<file path="src/rtl/apb_master_if.sv">
// Command/response channel and APB4 bus bundled between
// the apb_master requester and whatever sits on either side.
interface apb_master_if #(
  parameter int ADDR_WIDTH = 32,
  parameter int DATA_WIDTH = 32
) ();

  logic                    cmd_valid;
  logic                    cmd_ready;
  logic                    cmd_write;
  logic [ADDR_WIDTH-1:0]   cmd_addr;
  logic [DATA_WIDTH-1:0]   cmd_wdata;
  logic [DATA_WIDTH/8-1:0] cmd_wstrb;

  logic                    rsp_valid;
  logic                    rsp_ready;
  logic [DATA_WIDTH-1:0]   rsp_rdata;
  logic                    rsp_err;
  logic                    rsp_timeout;

  logic [ADDR_WIDTH-1:0]   PADDR;
  logic                    PSELx;
  logic                    PENABLE;
  logic                    PWRITE;
  logic [DATA_WIDTH/8-1:0] PWSTRB;
  logic [DATA_WIDTH-1:0]   PWDATA;
  logic [DATA_WIDTH-1:0]   PRDATA;
  logic                    PREADY;
  logic                    PSLVERR;

  modport master (
    input  cmd_valid,
    output cmd_ready,
    input  cmd_write,
    input  cmd_addr,
    input  cmd_wdata,
    input  cmd_wstrb,
    output rsp_valid,
    input  rsp_ready,
    output rsp_rdata,
    output rsp_err,
    output rsp_timeout,
    output PADDR,
    output PSELx,
    output PENABLE,
    output PWRITE,
    output PWSTRB,
    output PWDATA,
    input  PRDATA,
    input  PREADY,
    input  PSLVERR
  );

  modport slave (
    output cmd_valid,
    input  cmd_ready,
    output cmd_write,
    output cmd_addr,
    output cmd_wdata,
    output cmd_wstrb,
    input  rsp_valid,
    output rsp_ready,
    input  rsp_rdata,
    input  rsp_err,
    input  rsp_timeout,
    input  PADDR,
    input  PSELx,
    input  PENABLE,
    input  PWRITE,
    input  PWSTRB,
    input  PWDATA,
    output PRDATA,
    output PREADY,
    output PSLVERR
  );

endinterface

</file>
<file path="src/rtl/apb_master.sv">
// APB4 requester: one command at a time through SETUP/ACCESS,
// PREADY wait bounded by a timeout, registered response channel.
module apb_master #(
  parameter int ADDR_WIDTH     = 32,
  parameter int DATA_WIDTH     = 32,
  parameter int TIMEOUT_CYCLES = 16
) (
  input logic          PCLK,
  input logic          PResetn,
  apb_master_if.master bus
);

  localparam int SW = DATA_WIDTH / 8;
  localparam int CW = $clog2(TIMEOUT_CYCLES);
  localparam logic [CW-1:0] CNT_LAST =
    CW'(TIMEOUT_CYCLES - 1);

  typedef enum logic [1:0] {
    IDLE,
    SETUP,
    ACCESS,
    RESP
  } state_e;

  state_e          state_q, state_d;
  logic [CW-1:0]   cnt_q, cnt_d;
  logic            cmd_ready_q, cmd_ready_d;

  logic            psel_q, psel_d;
  logic            penable_q, penable_d;
  logic            pwrite_q, pwrite_d;
  logic [ADDR_WIDTH-1:0] paddr_q, paddr_d;
  logic [DATA_WIDTH-1:0] pwdata_q, pwdata_d;
  logic [SW-1:0]   pwstrb_q, pwstrb_d;

  logic            rsp_valid_q, rsp_valid_d;
  logic [DATA_WIDTH-1:0] rsp_rdata_q, rsp_rdata_d;
  logic            rsp_err_q, rsp_err_d;
  logic            rsp_to_q, rsp_to_d;

  always_ff @(posedge PCLK or negedge PResetn) begin
    if (!PResetn) begin
      state_q     <= IDLE;
      cnt_q       <= '0;
      cmd_ready_q <= 1'b0;
      psel_q      <= 1'b0;
      penable_q   <= 1'b0;
      pwrite_q    <= 1'b0;
      paddr_q     <= '0;
      pwdata_q    <= '0;
      pwstrb_q    <= '0;
      rsp_valid_q <= 1'b0;
      rsp_rdata_q <= '0;
      rsp_err_q   <= 1'b0;
      rsp_to_q    <= 1'b0;
    end else begin
      state_q     <= state_d;
      cnt_q       <= cnt_d;
      cmd_ready_q <= cmd_ready_d;
      psel_q      <= psel_d;
      penable_q   <= penable_d;
      pwrite_q    <= pwrite_d;
      paddr_q     <= paddr_d;
      pwdata_q    <= pwdata_d;
      pwstrb_q    <= pwstrb_d;
      rsp_valid_q <= rsp_valid_d;
      rsp_rdata_q <= rsp_rdata_d;
      rsp_err_q   <= rsp_err_d;
      rsp_to_q    <= rsp_to_d;
    end
  end

  always_comb begin
    state_d     = state_q;
    cnt_d       = cnt_q;
    cmd_ready_d = cmd_ready_q;
    psel_d      = psel_q;
    penable_d   = penable_q;
    pwrite_d    = pwrite_q;
    paddr_d     = paddr_q;
    pwdata_d    = pwdata_q;
    pwstrb_d    = pwstrb_q;
    rsp_valid_d = rsp_valid_q;
    rsp_rdata_d = rsp_rdata_q;
    rsp_err_d   = rsp_err_q;
    rsp_to_d    = rsp_to_q;

    unique case (state_q)
      IDLE: begin
        // ready rises one cycle after reset release
        cmd_ready_d = 1'b1;
        if (bus.cmd_valid && cmd_ready_q) begin
          state_d     = SETUP;
          cmd_ready_d = 1'b0;
          cnt_d       = '0;
          psel_d      = 1'b1;
          penable_d   = 1'b0;
          paddr_d     = bus.cmd_addr;
          pwrite_d    = bus.cmd_write;
          pwdata_d    = bus.cmd_wdata;
          pwstrb_d    = bus.cmd_write ?
                        bus.cmd_wstrb : '0;
        end
      end

      SETUP: begin
        state_d   = ACCESS;
        penable_d = 1'b1;
      end

      ACCESS: begin
        if (bus.PREADY) begin
          state_d     = RESP;
          psel_d      = 1'b0;
          penable_d   = 1'b0;
          rsp_valid_d = 1'b1;
          rsp_rdata_d = pwrite_q ? '0 : bus.PRDATA;
          rsp_err_d   = bus.PSLVERR;
          rsp_to_d    = 1'b0;
        end else if (cnt_q == CNT_LAST) begin
          state_d     = RESP;
          psel_d      = 1'b0;
          penable_d   = 1'b0;
          rsp_valid_d = 1'b1;
          rsp_rdata_d = '0;
          rsp_err_d   = 1'b1;
          rsp_to_d    = 1'b1;
        end else begin
          cnt_d = cnt_q + 1'b1;
        end
      end

      RESP: begin
        if (bus.rsp_ready) begin
          state_d     = IDLE;
          rsp_valid_d = 1'b0;
          cmd_ready_d = 1'b1;
        end
      end

      default: begin
        state_d = IDLE;
      end
    endcase
  end

  assign bus.cmd_ready   = cmd_ready_q;
  assign bus.rsp_valid   = rsp_valid_q;
  assign bus.rsp_rdata   = rsp_rdata_q;
  assign bus.rsp_err     = rsp_err_q;
  assign bus.rsp_timeout = rsp_to_q;
  assign bus.PADDR       = paddr_q;
  assign bus.PSELx       = psel_q;
  assign bus.PENABLE     = penable_q;
  assign bus.PWRITE      = pwrite_q;
  assign bus.PWSTRB      = pwstrb_q;
  assign bus.PWDATA      = pwdata_q;

endmodule

</file>
<file path="src/flat_wrapper.sv">
// flat-port wrapper written by rule: the top's interface ports become plain ports
module apb_master_flat 
#(
  parameter int ADDR_WIDTH     = 32,
  parameter int DATA_WIDTH     = 32,
  parameter int TIMEOUT_CYCLES = 16
)
  (PCLK, PResetn, bus_cmd_valid, bus_cmd_ready, bus_cmd_write, bus_cmd_addr, bus_cmd_wdata, bus_cmd_wstrb, bus_rsp_valid, bus_rsp_ready, bus_rsp_rdata, bus_rsp_err, bus_rsp_timeout, bus_PADDR, bus_PSELx, bus_PENABLE, bus_PWRITE, bus_PWSTRB, bus_PWDATA, bus_PRDATA, bus_PREADY, bus_PSLVERR);
  apb_master_if #(.ADDR_WIDTH(ADDR_WIDTH), .DATA_WIDTH(DATA_WIDTH)) bus_i ();
  input logic PCLK;
  input logic PResetn;
  input wire logic [$bits(bus_i.cmd_valid)-1:0] bus_cmd_valid;
  output wire logic [$bits(bus_i.cmd_ready)-1:0] bus_cmd_ready;
  input wire logic [$bits(bus_i.cmd_write)-1:0] bus_cmd_write;
  input wire logic [$bits(bus_i.cmd_addr)-1:0] bus_cmd_addr;
  input wire logic [$bits(bus_i.cmd_wdata)-1:0] bus_cmd_wdata;
  input wire logic [$bits(bus_i.cmd_wstrb)-1:0] bus_cmd_wstrb;
  output wire logic [$bits(bus_i.rsp_valid)-1:0] bus_rsp_valid;
  input wire logic [$bits(bus_i.rsp_ready)-1:0] bus_rsp_ready;
  output wire logic [$bits(bus_i.rsp_rdata)-1:0] bus_rsp_rdata;
  output wire logic [$bits(bus_i.rsp_err)-1:0] bus_rsp_err;
  output wire logic [$bits(bus_i.rsp_timeout)-1:0] bus_rsp_timeout;
  output wire logic [$bits(bus_i.PADDR)-1:0] bus_PADDR;
  output wire logic [$bits(bus_i.PSELx)-1:0] bus_PSELx;
  output wire logic [$bits(bus_i.PENABLE)-1:0] bus_PENABLE;
  output wire logic [$bits(bus_i.PWRITE)-1:0] bus_PWRITE;
  output wire logic [$bits(bus_i.PWSTRB)-1:0] bus_PWSTRB;
  output wire logic [$bits(bus_i.PWDATA)-1:0] bus_PWDATA;
  input wire logic [$bits(bus_i.PRDATA)-1:0] bus_PRDATA;
  input wire logic [$bits(bus_i.PREADY)-1:0] bus_PREADY;
  input wire logic [$bits(bus_i.PSLVERR)-1:0] bus_PSLVERR;
  assign bus_i.cmd_valid = bus_cmd_valid;
  assign bus_cmd_ready = bus_i.cmd_ready;
  assign bus_i.cmd_write = bus_cmd_write;
  assign bus_i.cmd_addr = bus_cmd_addr;
  assign bus_i.cmd_wdata = bus_cmd_wdata;
  assign bus_i.cmd_wstrb = bus_cmd_wstrb;
  assign bus_rsp_valid = bus_i.rsp_valid;
  assign bus_i.rsp_ready = bus_rsp_ready;
  assign bus_rsp_rdata = bus_i.rsp_rdata;
  assign bus_rsp_err = bus_i.rsp_err;
  assign bus_rsp_timeout = bus_i.rsp_timeout;
  assign bus_PADDR = bus_i.PADDR;
  assign bus_PSELx = bus_i.PSELx;
  assign bus_PENABLE = bus_i.PENABLE;
  assign bus_PWRITE = bus_i.PWRITE;
  assign bus_PWSTRB = bus_i.PWSTRB;
  assign bus_PWDATA = bus_i.PWDATA;
  assign bus_i.PRDATA = bus_PRDATA;
  assign bus_i.PREADY = bus_PREADY;
  assign bus_i.PSLVERR = bus_PSLVERR;
  apb_master #(.ADDR_WIDTH(ADDR_WIDTH), .DATA_WIDTH(DATA_WIDTH), .TIMEOUT_CYCLES(TIMEOUT_CYCLES)) u_core (.PCLK(PCLK), .PResetn(PResetn), .bus(bus_i));
endmodule
</file>
<file path="config.mk">
export PLATFORM = ihp-sg13g2
export DESIGN_NAME = apb_master_flat
export DESIGN_NICKNAME = d
export VERILOG_FILES = /design/src/rtl/apb_master_if.sv /design/src/rtl/apb_master.sv /design/src/flat_wrapper.sv
export SDC_FILE = /design/constraint.sdc
export NUM_CORES = 1
export LEC_CHECK = 0
export BUFFER_PORTS_ARGS = -buffer_cell sg13g2_buf_4
export CORE_UTILIZATION = 50
export DETAILED_ROUTE_END_ITERATION = 7
export GPL_TIMING_DRIVEN = 0
export PLACE_DENSITY = 0.84
export SKIP_LAST_GASP = 1
export SYNTH_ARGS = -nofsm -noshare
export SYNTH_HDL_FRONTEND = slang
export SYNTH_SLANG_ARGS = --single-unit
</file>
<file path="constraint.sdc">
create_clock -name PCLK -period 1.4 [get_ports PCLK]
set_input_delay 0.14 -clock PCLK [delete_from_list [all_inputs] [get_ports PCLK]]
set_output_delay 0.14 -clock PCLK [all_outputs]
set_load 0.01 [all_outputs]
</file>
* Word-level counts from Yosys, hierarchy flattened
Cells that the tools add are included.
Word-level totals: word-level logic and storage cells 66, bits in registers 113, output and inout bits 107
Cells by class: eq/ne operators 9, reductions and logical operators 15, multiplexer cells 28, $add $sub $neg 1
Operator list (number):
- 32-bit 2-to-1 mux | 3
- 4-bit 2-to-1 mux | 4
- 3-bit AND reduction | 4
- 1-bit 2-to-1 mux | 11
- 2-bit 2-to-1 mux | 4
- 2-bit one-hot mux with 4 select lines | 1
- 4-bit one-hot mux with 2 select lines | 1
- 2-bit nonzero test | 4
- 2-bit != test, second input constant | 3
- 1-bit one-hot mux with 2 select lines | 3
- 2-bit AND reduction | 3
- 4-bit by 1-bit adder with 4-bit output, second input constant | 1
- 2-bit == test, second input constant | 2
- 4-bit == test, second input constant | 1
- 4-bit AND reduction | 1
- 3-bit by 2-bit != test with 1-bit output, second input constant | 1
- 1-bit one-hot mux with 3 select lines | 1
- 3-bit nonzero test | 1
- 2-bit by 1-bit == test with 1-bit output, second input constant | 1
- 2-bit zero test | 1
- 2-bit by 1-bit != test with 1-bit output, second input constant | 1
- 1-bit logical AND | 1

* Depth between registers and ports, before layout
Gate-level depths: netlist of the first run.
word-level depth 4, gate-level depth with buffers 6, depth with buffers taken out 4

* Worst setup path after synthesis of the first run
No wires, ideal clock.
path type register -> register, start point register u_core.state_q[1], end point register u_core.pwrite_q, in the netlist u_core.bus.PWRITE, slack 0.530 ns, period minus slack after synthesis 0.870 ns, path buffers 2, cell stages (with the launch flop) 6, arrival time 0.748 ns, setup time 0.122 ns, cells stage by stage dfrbpq_1 > nor2_2 > nor2b_2 > buf_8 > buf_8 > mux2_1
On the way: word-level cells in the longest chain between the ends 2
RTL lines:
- from (decl) | line apb_master.sv:25 | state_e state_q, state_d;
- from (signal assigned) | line apb_master.sv:57 | state_q <= state_d;
- 2-bit zero test | line apb_master.sv:88 | unique case (state_q)
- 2-bit AND reduction (no line)
- to (signal assigned) | line apb_master.sv:62 | pwrite_q <= pwrite_d;
- to (decl) | line apb_master.sv:31 | logic pwrite_q, pwrite_d;
No other way between the ends. A chain may end at the register's enable or synchronous reset.

* Final worst setup path of the first run
start point register u_core.state_q[0], end point register u_core.pwstrb_q[3], in the netlist u_core.bus.PWSTRB[3]
On the way: word-level cells in the longest chain between the ends 2
RTL lines:
- 2-bit zero test | line apb_master.sv:88
- 2-bit AND reduction (no line)
- to (signal assigned) | line apb_master.sv:65 | pwstrb_q <= pwstrb_d;
- to (decl) | line apb_master.sv:34 | logic [SW-1:0] pwstrb_q, pwstrb_d;
No other way between the ends.

==> impl_results.md, run 1 <==
- Status: finished, violations left
- Failing checks: max-fanout violations
- Initial Utilization: 51.3%
- Post-synthesis sequential area ratio: 68.1%
- Tot Pwr: 0.0146 W
- Most common library cells after synthesis: 113 x dfrbpq_1, 66 x mux2_1, 43 x inv_1
- Net count, final: 840
- N_diodes: 0
- Layout cell share with drive strength beyond 1: 38.9%
- Setup skew after layout: 0.0150 ns
- Drc violations: 0
- Port buffer count: 213
- Cell mode on critical path: buf_8
- Worst skew pair latency: 0.43 ns
- Crit Path Max Fanout: 5
- Overflow after GRT: 0
- Worst-path clk slew: 0.04 ns
- Vias in the first global route: 4471
- H-tree Lvls: 5
- Count of final hold-check violations: 0
- Layout area overhead: 75.6%
- Drt pass-1 iters: 4
- Fmax: 756 MHz
- Top-area cell type share of the netlist area: 68.1%
- Setup CP Type: flip-flop to flip-flop
- RSZ-0062 raised after global routing: no
- Routed WL: 26100 um
- Worst setup EP type: flip-flop
- Critical Path AT: 1.60 ns
- Final setup TNS: 0 ns
- Top Ports: 214
- Fillers: 370
- Synth area leader: dfrbpq_1
- Vias: 4294
- Peak supply drop: 0.0124 V
- Tmin final: 1.32 ns
- All-Layer GR Usage: 13.4%
- Rel. slew slack: 89.8%
- Final Core Density: 90.0%
- Area of the core: 0.0159 mm^2
- R2r setup slk: 0.08 ns
- # rows: 33
- WHS: 0.0585 ns
- Hold Crit Class: input pin to asynchronous set/reset pin
- Cts bufs inserted: 49
- DR vias/cell: 5.76
- R2R depth: 7
- Tapcell Cnt: 0
- Largest net degree at the start of global routing: 17
- Synth Area per Inst: 25.7 um^2
- Drt wl/cell: 35.0 um
- Startpoint types: flip-flop
- Synth Flop Type: dfrbpq_1
- Worst-Margin Slew: 0.256 ns
- Reg2reg end: u_core.bus.PWSTRB[3]
- CP delay by family, top: buffers and inverters
- WP buf/inv: 3
- Leakage dissipation: 292 nW
- HPWL Detailed: 15500 um
- First-pass GRT wire length: 38000 um
- Synth Register Bits: 113
- Syn Inst Count: 317
- Synthesized Nets: 424
- Slowest CP cell: dlygate4sd3_1
- Crit path required time: 1.68 ns
- Synth area leaders: dfrbpq_1 68%, mux2_1 15%, a22oi_1 4.4%
- Slowest cell delay on critical path: 0.40 ns
- Routability cong.: 0.565
- CTS Root Buffer Type: buf_4
- Pwr per Cell Area: 1020 mW/mm^2
- Endpoints failing setup: 0
- Die H: 163 um
- Die X: 163 um
- Initial drt markers: 284
- Library cells used by synthesis: 20
- Clock buffer depth: 3
- Die ar.: 0.0264 mm^2
- CP Cell Sequence: nor2_2, nor2b_2, buf_8, buf_8, nand3_1, dlygate4sd3_1, o21ai_1
- Clock tree from TritonCTS: done
- Mapped cell area: 0.00814 mm^2
- Clock Sinks: 113
- Top-count cell post-synth: dfrbpq_1
- Max-fanout violation count: 1
- Yosys Warn Count: 1
- Pins Over Slew Limit: 0
- R2r startpoint: u_core.state_q[0]
- Final Cycle Share: 94.5%
- Initial antenna violation count: 0
- Max-cap viol count: 0
- Final antenna-violating net count: 0
==> worst max-delay path by stage <==
stage / start / end / slack (ns) / cells past startpoint
finish: u_core.state_q[0] / u_core.bus.PWSTRB[3] / 0.08 / 7
global route: u_core.state_q[0] / u_core.bus.PWSTRB[3] / 0.02 / 7
floorplan: u_core.state_q[1] / u_core.bus.PWRITE / 0.53 / 5
CTS: u_core.cnt_q[2] / u_core.bus.rsp_rdata[27] / 0.008 / 8
global placement: PResetn / u_core.bus.PWDATA[7] / 0.31 / 1
detailed placement: u_core.cnt_q[2] / u_core.bus.rsp_rdata[26] / 0.04 / 8
==> per-stage QoR <==
stage                     cells  setup WS [ns]  area (um^2)
final                       746         0.0766        14300
after global placement      530          0.314        11200
after detailed placement    564         0.0371        11500
after global routing        746         0.0243        14300
after floorplan             317          0.530         8140
after CTS                   734        0.00789        14100
==> what timing repair did <==
action                     CTS  global route
setup endpoints to repair    0            43
setup buffers                0            12
hold buffers               106             0
gates resized for setup      0             5
hold endpoints to repair   105             0
==> flip-flops by register name, summed over array words and instances (netlist names) <==
name	flops
u_core.bus.PWRITE	1
u_core.bus.rsp_valid	1
u_core.bus.PADDR	32
u_core.bus.rsp_timeout	1
u_core.bus.PWDATA	32
u_core.bus.PWSTRB	4
u_core.cnt_q	4
u_core.bus.rsp_err	1
u_core.bus.cmd_ready	1
u_core.bus.PSELx	1
u_core.bus.rsp_rdata	32
u_core.bus.PENABLE	1
u_core.state_q	2
==> cell families (layout without fill, tap and decap cells) <==
kind of cell / after synthesis / count (layout) / share of synthesized area (%)
compound gates: 47 / 47 / 6.01
buf+inv: 59 / 488 / 7.41
flops: 113 / 113 / 68.1
mux: 66 / 66 / 14.7
simple gates: 32 / 32 / 3.81
==> routing by layer <==
layer	routed length (um)	GRT usage, %
Metal5	0	0
Metal2	15500	39.0
Metal3	9110	16.1
Metal4	1510	1.35
==> area by class of cell <==
cell class,instances,area [um^2],share of cell area (%)
Buffer,16,368,2.58
Clock buffer,49,856,6.00
Clock inverter,15,81.6,0.572
Inverter,43,234,1.64
Multi-Input combinational cell,145,2000,14.0
Sequential cell,113,5540,38.8
Timing Repair Buffer,365,5210,36.5
==> layout by cell type (no fill, tap or decap), types with 4 or more instances in the layout <==
master         instances
mux2_1                66
buf_8                 31
nor3_1                 5
nor2_1                 4
a22oi_1               33
a21oi_1                6
inv_1                 58
nand3_1                4
dfrbpq_1             111
buf_4                248
dlygate4sd3_1        106
buf_1                 41
o21ai_1                7
==> report_power, final <==
part	total, W	internal, W	switching (W)
Combinational	0.00453	0.00274	0.00179
Clock	0.00286	0.00173	0.00113
Sequential	0.00720	0.00652	0.000686
Total	0.0146	0.0110	0.00361
No activity file was read; power rests on OpenSTA's default activity.
==> run 2, diff against run 1 <==
--- a/config.mk
+++ b/config.mk
@@ -6,10 +6,9 @@
 export NUM_CORES = 1
 export LEC_CHECK = 0
 export BUFFER_PORTS_ARGS = -buffer_cell sg13g2_buf_4
-export CORE_UTILIZATION = 50
+export CORE_UTILIZATION = 25
 export DETAILED_ROUTE_END_ITERATION = 7
 export GPL_TIMING_DRIVEN = 0
-export PLACE_DENSITY = 0.84
 export SKIP_LAST_GASP = 1
 export SYNTH_ARGS = -nofsm -noshare
 export SYNTH_HDL_FRONTEND = slang
==> impl_results.md, run 2 (synthesized netlist as in run 1, its figures left out) <==
- Worst hold start: bus_rsp_ready
- Worst-Margin Slew: 0.250 ns (-0.00630 ns)
- R2r startpoint: u_core.state_q[0]
- Clock tree from TritonCTS: done
- Tapcell Cnt: 0 (unchanged)
- Initial antenna violation count: 0 (unchanged)
- Initial Utilization: 25.4% (-26 points)
- Layout area overhead: 81.7%
- Count of final hold-check violations: 0 (unchanged)
- Drc violations: 0 (unchanged)
- Fmax: 780 MHz (+3.2%)
- R2R depth: 7 (unchanged)
- Cts bufs inserted: 49 (unchanged)
- Hold endpoint: u_core.state_q[0]
- Endpoints failing setup: 0 (unchanged)
- Tot Pwr: 0.0162 W (+11%)
- Top Ports: 214 (unchanged)
- Hold Crit Class: input pin to flip-flop
- RSZ-0062 raised after global routing: no
- HPWL Detailed: 17300 um (+11%)
- Placed Instances: 564 (unchanged)
- Routability cong.: 0.550 (-2.7%)
- WP buf/inv: 3 (unchanged)
- Port buffer count: 213 (unchanged)
- Reg2reg end: u_core.bus.PWSTRB[3]
- Peak supply drop: 0.0110 V (-11%)
- N_diodes: 0 (unchanged)
- Final antenna-violating net count: 0 (unchanged)
- Worst setup EP type: flip-flop
- Layout cell share with drive strength beyond 1: 39.0% (+0.14 points)
- Worst-path clk slew: 0.02 ns (-0.02 ns)
- First-pass GRT wire length: 34800 um (-8.4%)
- Die H: 215 um (+33%)
- Status: finished, violations left
- Routed WL: 23700 um (-9.3%)
- Startpoint types: flip-flop
- Worst skew pair latency: 0.37 ns (-0.06 ns)
- CTS Root Buffer Type: buf_8
- Setup bufs post-CTS: 0 (unchanged)
- Final setup TNS: 0 ns (unchanged)
- H-tree Lvls: 5 (unchanged)
- Tmin final: 1.28 ns (-0.0407 ns)
- Pwr per Cell Area: 1100 mW/mm^2 (+7.4%)
- CP delay by family, top: buffers and inverters
- Critical Path AT: 1.51 ns (-0.09 ns)
- Largest net degree at the start of global routing: 17 (unchanged)
- Final WS setup: 0.117 ns (+0.0407 ns)
- Crit Path Max Fanout: 8 (+3)
- Net count, final: 827 (-1.5%)
- Initial drt markers: 194 (-32%)
- All-Layer GR Usage: 6.86% (-6.5 points)
- Area of the core: 0.0320 mm^2 (+100%)
- Drt pass-1 iters: 4 (unchanged)
- Rel. slew slack: 90.0% (+0.25 points)
- Crit path required time: 1.63 ns (-0.05 ns)
- Failing checks: max-fanout violations
- DR vias/cell: 5.41 (-6.0%)
- Leakage dissipation: 1260 nW (+330%)
- Slowest cell delay on critical path: 0.39 ns (about the same)
- Vias: 3968 (-7.6%)
- Die ar.: 0.0464 mm^2 (+76%)
- Final Cycle Share: 91.6% (-2.9 points)
- Die X: 215 um (+33%)
- Drt wl/cell: 32.3 um (-7.7%)
- Setup skew after layout: 0.00992 ns (-0.00512 ns)
- R2r setup slk: 0.12 ns (+0.04 ns)
- Overflow after GRT: 0 (unchanged)
- Cell mode on critical path: buf_8
- Clock Sinks: 113 (unchanged)
- CP Cell Sequence: nor2_2, nor2b_2, buf_8, buf_8, nand3_1, dlygate4sd3_1, o21ai_1
- # rows: 47 (+42%)
- Max-fanout violation count: 1 (unchanged)
- Pins Over Slew Limit: 0 (unchanged)
- Most common cell after layout, fill and taps aside: buf_4
- Commonest non-fill, non-tap cells in the layout: 214 x buf_4, 111 x dfrbpq_1, 105 x dlygate4sd3_1, 66 x mux2_1, 58 x inv_1
- Clock buffer depth: 3 (unchanged)
- Vias in the first global route: 4359 (-2.5%)
- Slowest CP cell: dlygate4sd3_1
- Max-cap viol count: 0 (unchanged)
- Finished Layout Cells: 733 (-1.7%)
- WHS: 0.0307 ns (-0.0278 ns)
- Cell count of the worst hold path: 3
- Dpl ws: 0.0554 ns (+0.0184 ns)
- Setup CP Type: flip-flop to flip-flop
[run 2: cell count changes in the layout (fill, tap and decap cells not counted), sizes merged]
cell,change
buf,-12
dlygate4sd3,-1
[run 2: worst max path at each step]
stage,from,to,slack [ns],depth (start not counted)
2_1_floorplan,u_core.state_q[1],u_core.bus.PWRITE,0.53,5
3_3_place_gp,PResetn,u_core.bus.rsp_rdata[25],0.24,1
3_5_place_dp,PResetn,u_core.bus.rsp_rdata[9],0.06,5
4_1_cts,u_core.state_q[1],u_core.bus.rsp_rdata[27],0.06,8
5_1_grt,u_core.state_q[0],u_core.bus.PWSTRB[0],0.02,7
6_report,u_core.state_q[0],u_core.bus.PWSTRB[3],0.12,7
[run 2: timing repair]
action,CTS,global route
hold buffers,105,0
endpoints found under the setup margin,0,24
endpoints found under the hold margin,103,0
gates resized for setup,0,3
[run 2: worst reg2reg max path, stage delays in order (launching register included)]
cell           delay, ns
dfrbpq_2            0.22
nor2_2              0.08
nor2b_2             0.13
buf_8               0.12
buf_8               0.08
nand3_1             0.08
dlygate4sd3_1       0.39
o21ai_1             0.04
[run 2: through the flow]
step                      util (%)  cell area, um^2
after floorplan                  -             8140
after global placement        35.1            11200
after CTS                     46.2            14800
after detailed placement      35.9            11500
final                         46.2            14800
after global routing          46.2            14800
[run 2: area by class of cell]
cell class	instances	area, um^2
Sequential cell	113	5540
Clock inverter	15	81.6
Buffer	16	368
Fill cell	1733	17200
Inverter	43	234
Multi-Input combinational cell	145	2000
Timing Repair Buffer	352	5050
Clock buffer	49	1500
[run 2: per-layer routing]
layer | GRT usage, % | up-vias | wire length, um
Metal3 | 9.48 | 97 | 9120
Metal5 | 0 | - | 9
Metal2 | 18.4 | 1850 | 13700
Metal4 | 0.505 | 6 | 808
Metal1 | - | 2015 | -
[run 2: power by group]
part	internal, W	switching (W)
Sequential	0.00654	0.000630
Combinational	0.00268	0.00163
Clock	0.00341	0.00134
==> run 3, diff against run 2 <==
--- a/config.mk
+++ b/config.mk
@@ -9,6 +9,7 @@
 export CORE_UTILIZATION = 25
 export DETAILED_ROUTE_END_ITERATION = 7
 export GPL_TIMING_DRIVEN = 0
+export RECOVER_POWER = 25
 export SKIP_LAST_GASP = 1
 export SYNTH_ARGS = -nofsm -noshare
 export SYNTH_HDL_FRONTEND = slang
==> impl_results.md, run 3 (synthesized netlist as in run 1, its figures left out) <==
- Leakage dissipation: 1260 nW (about the same)
- Worst skew pair latency: 0.37 ns (about the same)
- Pins Over Slew Limit: 0 (unchanged)
- Clock Sinks: 113 (unchanged)
- Area of the core: 0.0320 mm^2 (unchanged)
- CP delay by family, top: buffers and inverters
- Die H: 215 um (unchanged)
- WP buf/inv: 3 (unchanged)
- Clock tree from TritonCTS: done
- Die ar.: 0.0464 mm^2 (unchanged)
- Drc violations: 0 (unchanged)
- Peak supply drop: 0.0110 V (unchanged)
- Final antenna-violating net count: 0 (unchanged)
- Status: finished, violations left
- Layout cell share with drive strength beyond 1: 38.9% (-0.14 points)
- Commonest non-fill, non-tap cells in the layout: 213 x buf_4, 111 x dfrbpq_1, 105 x dlygate4sd3_1, 66 x mux2_1, 58 x inv_1
- Routed WL: 23700 um (about the same)
- Fmax: 780 MHz (unchanged)
- All-Layer GR Usage: 6.86% (unchanged)
- Setup CP Type: flip-flop to flip-flop
- HPWL Detailed: 17300 um (unchanged)
- Vias in the first global route: 4359 (unchanged)
- Setup skew after layout: 0.00992 ns (unchanged)
- Worst hold start: bus_rsp_ready
- First-pass GRT wire length: 34800 um (unchanged)
- H-tree Lvls: 5 (unchanged)
- Die X: 215 um (unchanged)
- Top Ports: 214 (unchanged)
- Final Cycle Share: 91.6% (unchanged)
- Net count, final: 827 (unchanged)
- CTS Root Buffer Type: buf_8
- Slowest CP cell: dlygate4sd3_1
- Finished Layout Cells: 733 (unchanged)
- Final setup TNS: 0 ns (unchanged)
- Max-cap viol count: 0 (unchanged)
- Startpoint types: flip-flop
- Hold Crit Class: input pin to flip-flop
- # rows: 47 (unchanged)
- RSZ-0062 raised after global routing: no
- Worst Setup SP: u_core.state_q[0]
- Top Usage Layer GRT: Metal2
- Layout area overhead: 81.6% (about the same)
- Worst-Margin Slew: 0.250 ns (+0.00000167 ns)
- Critical Path AT: 1.51 ns (about the same)
- Clock buffer depth: 3 (unchanged)
- Port buffer count: 213 (unchanged)
- Cell mode on critical path: buf_8
- Largest net degree at the start of global routing: 17 (unchanged)
- Tapcell Cnt: 0 (unchanged)
- Pwr per Cell Area: 1100 mW/mm^2 (about the same)
- Tmin final: 1.28 ns (unchanged)
- Count of final hold-check violations: 0 (unchanged)
- Worst-path clk slew: 0.02 ns (about the same)
- GR Util Metal2: 18.4% (unchanged)
- Worst setup EP type: flip-flop
- Fillers: 1734 (+0.058%)
- Initial antenna violation count: 0 (unchanged)
- Overflow after GRT: 0 (unchanged)
- Crit Path Max Fanout: 8 (unchanged)
- Drt wl/cell: 32.3 um (about the same)
- Placed Instances: 564 (unchanged)
- Initial drt markers: 194 (unchanged)
- N_diodes: 0 (unchanged)
- Endpoints failing setup: 0 (unchanged)
- Crit path required time: 1.63 ns (about the same)
- Initial Utilization: 25.4% (unchanged)
- Rel. slew slack: 90.0% (unchanged)
- Slowest cell delay on critical path: 0.39 ns (about the same)
- Failing checks: max-fanout violations
- Cts bufs inserted: 49 (unchanged)
- Most common cell after layout, fill and taps aside: buf_4
- Routability cong.: 0.550 (unchanged)
- Max-fanout violation count: 1 (unchanged)
- GR Layer Usage Metal3: 9.48% (unchanged)
- R2r startpoint: u_core.state_q[0]
- Drt pass-1 iters: 4 (unchanged)
- Vias: 3968 (unchanged)
- CP Cell Sequence: nor2_2, nor2b_2, buf_8, buf_8, nand3_1, dlygate4sd3_1, o21ai_1
- DR vias/cell: 5.41 (unchanged)
- Metal4 GRT Util: 0.505% (unchanged)
-- run 3: cell count changes in the layout (fill, tap and decap cells not counted) --
cell   delta
buf_1     +1
buf_4     -1
-- run 3: per-stage QoR --
step           setup WS [ns]  util [%]  total power, W  cell area, um^2  hold WS [ns]
6_report               0.117      46.2          0.0162            14800        0.0307
5_1_grt               0.0211      46.2          0.0169            14800        0.0163
4_1_cts               0.0573      46.2          0.0163            14800        0.0118
3_5_place_dp          0.0554      35.9          0.0113            11500         0.282
3_3_place_gp           0.243      35.1          0.0111            11200         0.279
2_1_floorplan          0.530         -         0.00872             8140         0.212
-- run 3: final timing paths --
check                                                to  slack [ns]  depth (start not counted)
max in group asynchronous       u_core.bus.rsp_rdata[4]        0.37                          5
worst max register to register     u_core.bus.PWSTRB[3]        0.12                          7
worst min register to register   u_core.bus.rsp_timeout        0.29                          2
min in group asynchronous         u_core.bus.PWDATA[23]        0.20                          2
worst max-delay path               u_core.bus.PWSTRB[3]        0.12                          7
worst min-delay path                  u_core.state_q[0]        0.03                          3
-- run 3: area by class of cell --
cell class	instances	area, um^2	area share [%]
repair buffers	352	5050	34.2
plain buffers	16	368	2.49
inverters	43	234	1.58
clock buffers	49	1500	10.2
multi-input cells	145	2000	13.5
flip-flops and latches	113	5540	37.5
clock inverters	15	81.6	0.553
-- run 3: worst reg2reg max path: stages, from the launching register on --
cell and delay (ns):
dfrbpq_2 0.22, nor2_2 0.08, nor2b_2 0.13, buf_8 0.12, buf_8 0.08, nand3_1 0.08
dlygate4sd3_1 0.39, o21ai_1 0.04
-- run 3: what timing repair did --
action	4_1_cts	5_1_grt
resized for setup	0	3
setup buffers	0	0
hold buffers	105	0
endpoints found under the hold margin	103	0
endpoints found under the setup margin	0	24
-- run 3: metal layers --
metal / wire length (um) / vias to the layer above / part of all wire (%)
Metal1: - / 2015 / -
Metal2: 13700 / 1850 / 58
Metal3: 9130 / 97 / 39
Metal4: 808 / 6 / 3.4
Metal5: 9 / - / 0.038
-- run 3: where the power goes --
part / internal, W / total, W / switching, W
clock network: 0.00341 / 0.00475 / 0.00134
registers: 0.00654 / 0.00716 / 0.000630
logic: 0.00268 / 0.00431 / 0.00163
total: 0.0126 / 0.0162 / 0.00359
